--- src/rtl/cell_sweep_ctrl.sv ---
// Gray-code stimulus sequencer for the standard-cell test block.
// It compacts each sampled response into a 32-bit MISR and compares the final signature with GOLDEN.
module cell_sweep_ctrl #(
  parameter int          IN_W   = 6,
  parameter int          OUT_W  = 73,
  parameter int          SETTLE = 2,
  parameter int          PASSES = 2,
  parameter logic [31:0] SEED   = 32'hFFFFFFFF,
  parameter logic [31:0] GOLDEN = 32'h00000000,
  localparam int         PW     = $clog2(PASSES + 1)
) (
  input  logic             clk,
  input  logic             rst,
  input  logic             start,
  input  logic             abort,
  output logic [IN_W-1:0]  stim,
  input  logic [OUT_W-1:0] resp,
  output logic             busy,
  output logic             done,
  output logic             pass,
  output logic [31:0]      signature,
  output logic [IN_W-1:0]  step_idx,
  output logic [PW-1:0]    pass_idx,
  output logic [2:0]       dbg_state
);

  typedef enum logic [2:0] {
    S_IDLE   = 3'd0,
    S_DRIVE  = 3'd1,
    S_SETTLE = 3'd2,
    S_SAMPLE = 3'd3,
    S_DONE   = 3'd4
  } state_t;

  localparam int              CW        = $clog2(SETTLE + 2);
  localparam logic [IN_W-1:0] LAST_STEP = '1;
  localparam logic [PW-1:0]   LAST_PASS = PW'(PASSES - 1);

  state_t          state, state_next;
  logic [CW-1:0]   cnt;
  logic            launch;
  logic            last_step;
  logic [95:0]     resp_ext;
  logic [31:0]     fold;
  logic [31:0]     misr_next;

  // start and abort are levels, not handshakes.
  // start is honoured only in IDLE or DONE, and abort overrides start in the same cycle.
  assign launch    = start && !abort && (state == S_IDLE || state == S_DONE);
  assign last_step = (step_idx == LAST_STEP) && (pass_idx == LAST_PASS);
  assign pass      = done && (signature == GOLDEN);
  assign dbg_state = state;

  always_comb begin
    resp_ext              = '0;
    resp_ext[OUT_W-1:0]   = resp;
    fold                  = resp_ext[31:0] ^ resp_ext[63:32] ^ resp_ext[95:64];
    misr_next             = {signature[30:0], 1'b0} ^ (signature[31] ? 32'h04C11DB7 : 32'h0) ^ fold;
  end

  always_comb begin
    state_next = state;
    case (state)
      S_IDLE, S_DONE: if (launch) state_next = S_DRIVE;
      S_DRIVE:        state_next = (SETTLE == 0) ? S_SAMPLE : S_SETTLE;
      S_SETTLE:       if (cnt == CW'(SETTLE - 1)) state_next = S_SAMPLE;
      S_SAMPLE:       state_next = last_step ? S_DONE : S_DRIVE;
      default:        state_next = S_IDLE;
    endcase
    if (abort) state_next = S_IDLE;
  end

  always_ff @(posedge clk) begin
    if (rst) begin
      state     <= S_IDLE;
      stim      <= '0;
      busy      <= 1'b0;
      done      <= 1'b0;
      signature <= SEED;
      step_idx  <= '0;
      pass_idx  <= '0;
      cnt       <= '0;
    end else begin
      state <= state_next;
      if (abort) begin
        // An aborted run leaves the partial signature visible for debug.
        if (state != S_IDLE) begin
          stim     <= '0;
          busy     <= 1'b0;
          done     <= 1'b0;
          step_idx <= '0;
          pass_idx <= '0;
        end
      end else begin
        case (state)
          S_IDLE, S_DONE: begin
            if (start) begin
              busy      <= 1'b1;
              done      <= 1'b0;
              signature <= SEED;
              step_idx  <= '0;
              pass_idx  <= '0;
            end
          end
          S_DRIVE: begin
            stim <= step_idx ^ (step_idx >> 1);
            cnt  <= '0;
          end
          S_SETTLE: cnt <= cnt + 1'b1;
          S_SAMPLE: begin
            signature <= misr_next;
            step_idx  <= step_idx + 1'b1;
            if (step_idx == LAST_STEP) pass_idx <= pass_idx + 1'b1;
            if (last_step) begin
              busy <= 1'b0;
              done <= 1'b1;
            end
          end
          default: ;
        endcase
      end
    end
  end

endmodule

--- config.mk ---
export PLATFORM = asap7
export DESIGN_NAME = cell_sweep_ctrl
export DESIGN_NICKNAME = d
export VERILOG_FILES = /design/src/rtl/cell_sweep_ctrl.sv
export SDC_FILE = /design/constraint.sdc
export NUM_CORES = 1
export LEC_CHECK = 0
export BUFFER_PORTS_ARGS = -buffer_cell BUFx2_ASAP7_75t_R
export CORE_UTILIZATION = 40
export CORNER = BC
export DETAILED_ROUTE_END_ITERATION = 10
export GPL_TIMING_DRIVEN = 0
export HOLD_SLACK_MARGIN = 2.0
export PLACE_DENSITY = 0.66
export SYNTH_ARGS = -nofsm -noshare
export SYNTH_HDL_FRONTEND = slang
export SYNTH_SLANG_ARGS = --single-unit
--- constraint.sdc ---
# times in ps, capacitances in fF
create_clock -name clk -period 200 [get_ports clk]
set_input_delay 30 -clock clk [delete_from_list [all_inputs] [get_ports clk]]
set_output_delay 30 -clock clk [all_outputs]
set_load 1 [all_outputs]
==> impl_results.md <==
- Slew margin rel.: 83.5%
- CP Max Fanout: 2
- Most frequent cells in the layout: BUFx2 (144), XNOR2x2 (78), INVx1 (56)
- Dpl cell area: 63.3 sq um
- Final worst setup slack: -53.8 ps
- # setup viols final: 1
- H-tree depth: 2
- # fillers: 718
- M3 GRT Util: 15.6%
- Period utilisation layout: 127%
- Core footprint: 125 sq um
- Worst Skew: 3.50 ps
- Port buffer count: 128
- Hold Path Class: input port to flip-flop
- Largest delay share family, worst path: simple AND/OR/NAND/NOR gates
- I/O Pins: 129
- Syn Nets: 469
- Measured slew at the worst slew-check pin: 52.8 ps
- Slowest-stage cell, CP: DFFHQNx1
- First-pass GRT wire length: 1780 microns
- Sequential area share after synthesis: 30.0%
- Worst path bufs/invs: 1
- YS warnings: 1
- Leakage: 47.5 nW
- Final-report hold violation count: 0
- WL/cell: 1.82 microns
- First-pass DRT Iterations: 3
- Clock-pin slew on the worst setup and hold paths: 22 ps
- Crit-path cells: AND4x1 > AND5x1 > AND4x1 > AND4x1 > AND4x1 > BUFx3
- Cell area after layout: 64.6 sq um
- Violated checks: setup timing
- Routed length on M2: 445 microns
- Post-synthesis cell type count: 33
- Largest family of logic cells by synthesized area: XOR/XNOR gates
- Area grow syn2layout: 25.3%
- Later-pin clock latency in the skew report: 44 ps
- CTS tree: built
- CP required: 170 ps
- Die Wd: 13.4 microns
- Data arrival, critical path: 224 ps
- Final hold slack: 3.56 ps
- Fmax: 3.94 GHz
- Kind of critical path: flip-flop to output port
- Remaining antenna violation count after routing: 0
- Slew Limit Fails: 0
- Num Clock Sinks: 53
- Primary flip-flop cell chosen by synthesis mapping: DFFHQNx1
- Most common cell after layout, fill and taps aside: BUFx2
- Asr flop ratio synth: 0%
- Synthesized area: 51.6 sq um
- Power per cell area: 12300 mW/mm^2
- Average size of a mapped cell: 0.132 sq um
- Via count: 3836
- GP Congestion: 0.534
- GR Layer Usage M4: 2.15%
- Crit path top cell by count: AND4x1
- Largest net degree at the start of global routing: 16
- M2 Use GR: 16.9%
- CP endpoint kind: output port
- Num CTS Buffers: 5
- Worst vdd ir: 0.00602 V
- Synthesized flop and latch total: 53
- Post-synthesis compound-gate area fraction: 15.5%
- Final wirelength: 1120 microns
- DP Wirelength: 910 microns
- GR Overflow Total: 0
- 1st-iter DRT viols: 56
- Top Usage Layer GRT: M2
- Ratio of cells with drive above 1 in the final layout: 53.0%
- Vias per cell: 6.23
- Clock buffer depth: 2
- Largest stage delay on the critical path: 43 ps
- Drc violations: 0
- N_diodes: 0
- Die H: 13.4 microns
- Die Area: 178 sq um
- CTS root buf: BUFx4
- Post-synthesis adder-cell area fraction: 0%
- Simple-gate share of the synthesized area: 17.3%
- Clock period minus worst slack: 254 ps
- WL M3: 524 microns
- Final #Nets: 610
- Status: finished, violations left
- Rows: 41
- M4 routed WL: 77 microns
- Vias in the first global route: 3854
- Xor and xnor area share after synthesis: 28.6%
- Syn Inst Count: 392
- MaxCap Viol Count: 0
- RSZ-0062 raised after global routing: true
- Global Route Usage Sum: 7.73%
- Initial core utilization: 41.3%
- CP startpoint kind: flip-flop
==> repair_timing <==
item,4_1_cts,5_1_grt
setup buffers,4,2
resized for setup,1,2
hold buffers,0,0
endpoints found under the setup margin,1,2
pin swaps,3,0
==> metrics by stage <==
stage / util (%) / setup TNS (ps) / worst slack (ps) / instances / power (W)
after CTS: 51.6 / -51.7 / -51.7 / 614 / 0.000796
final: 51.7 / -53.8 / -53.8 / 616 / 0.000793
after floorplan: - / 0 / 6.01 / 392 / 0.000551
after global routing: 51.7 / -60.4 / -60.4 / 616 / 0.000812
after global placement: 50.7 / -17.0 / -17.0 / 602 / 0.000600
after detailed placement: 50.7 / -18.2 / -18.2 / 602 / 0.000601
==> path summary, 6_finish.rpt <==
| path | endpoint | slack, ps | cells after the start | from |
|---|---|---|---|---|
| worst min-delay path | signature[16]$_SDFFE_PP1P_ | 4 | 2 | rst |
| worst min register to register | busy$_SDFFE_PP0P_ | 41 | 1 | busy$_SDFFE_PP0P_ |
| worst max register to register | done$_SDFFE_PP0P_ | 4 | 5 | step_idx[1]$_SDFFE_PP0P_ |
| worst max-delay path | pass | -54 | 6 | signature[27]$_SDFFE_PP1P_ |
==> power by group <==
group	switching (W)	internal, W
registers	0.000000788	0.000397
logic	0.0000663	0.000119
clock network	0.000127	0.0000816
==> state kept, by name, indices dropped and copies added (netlist names) <==
| name | count |
|---|---|
| busy | 1 |
| stim | 6 |
| cnt | 2 |
| pass_idx | 2 |
| done | 1 |
| step_idx | 6 |
| dbg_state | 3 |
| signature | 32 |
==> final cells by class <==
| type | count | area, sq um | area share (%) |
|---|---|---|---|
| Clock inverter | 1 | 0.0729 | 0.113 |
| Inverter | 58 | 2.57 | 3.97 |
| Sequential cell | 53 | 15.5 | 24.0 |
| Buffer | 23 | 1.90 | 2.93 |
| Timing Repair Buffer | 134 | 9.87 | 15.3 |
| Multi-Input combinational cell | 258 | 31.7 | 49.0 |
| Clock buffer | 7 | 0.700 | 1.08 |
| Tap cell | 82 | 2.39 | 3.70 |
==> routing by layer <==
metal,up-vias,share of wire (%)
M1,1555,-
M2,1990,40
M3,212,47
M4,79,6.9
M5,0,6.7
M6,0,0
M7,-,0
==> kinds of logic after synthesis <==
family / after synthesis
AOI/OAI and AO/OA: 69
xor gates and xnor gates: 92
buffers and inverters: 81
DFF: 53
and+or+nand+nor: 97
==> synth_stat cells, drive strengths merged (6+ instances only) <==
| cell | number | area (sq um) |
|---|---|---|
| OAI22 | 6 | 0.875 |
| BUF | 23 | 1.90 |
| NOR2 | 7 | 0.612 |
| AOI22 | 6 | 0.875 |
| AND2 | 7 | 0.671 |
| INV | 58 | 2.57 |
| DFFHQN | 53 | 15.5 |
| NAND2 | 25 | 2.19 |
| AO22 | 16 | 2.10 |
| OA21 | 7 | 0.714 |
| AND4 | 10 | 1.02 |
| AOI21 | 6 | 0.700 |
| OR3 | 33 | 2.95 |
| XOR2 | 14 | 2.25 |
| AO21 | 22 | 1.92 |
| XNOR2 | 78 | 12.5 |
| AND3 | 7 | 0.627 |
Power figures use the tool's default switching activity.
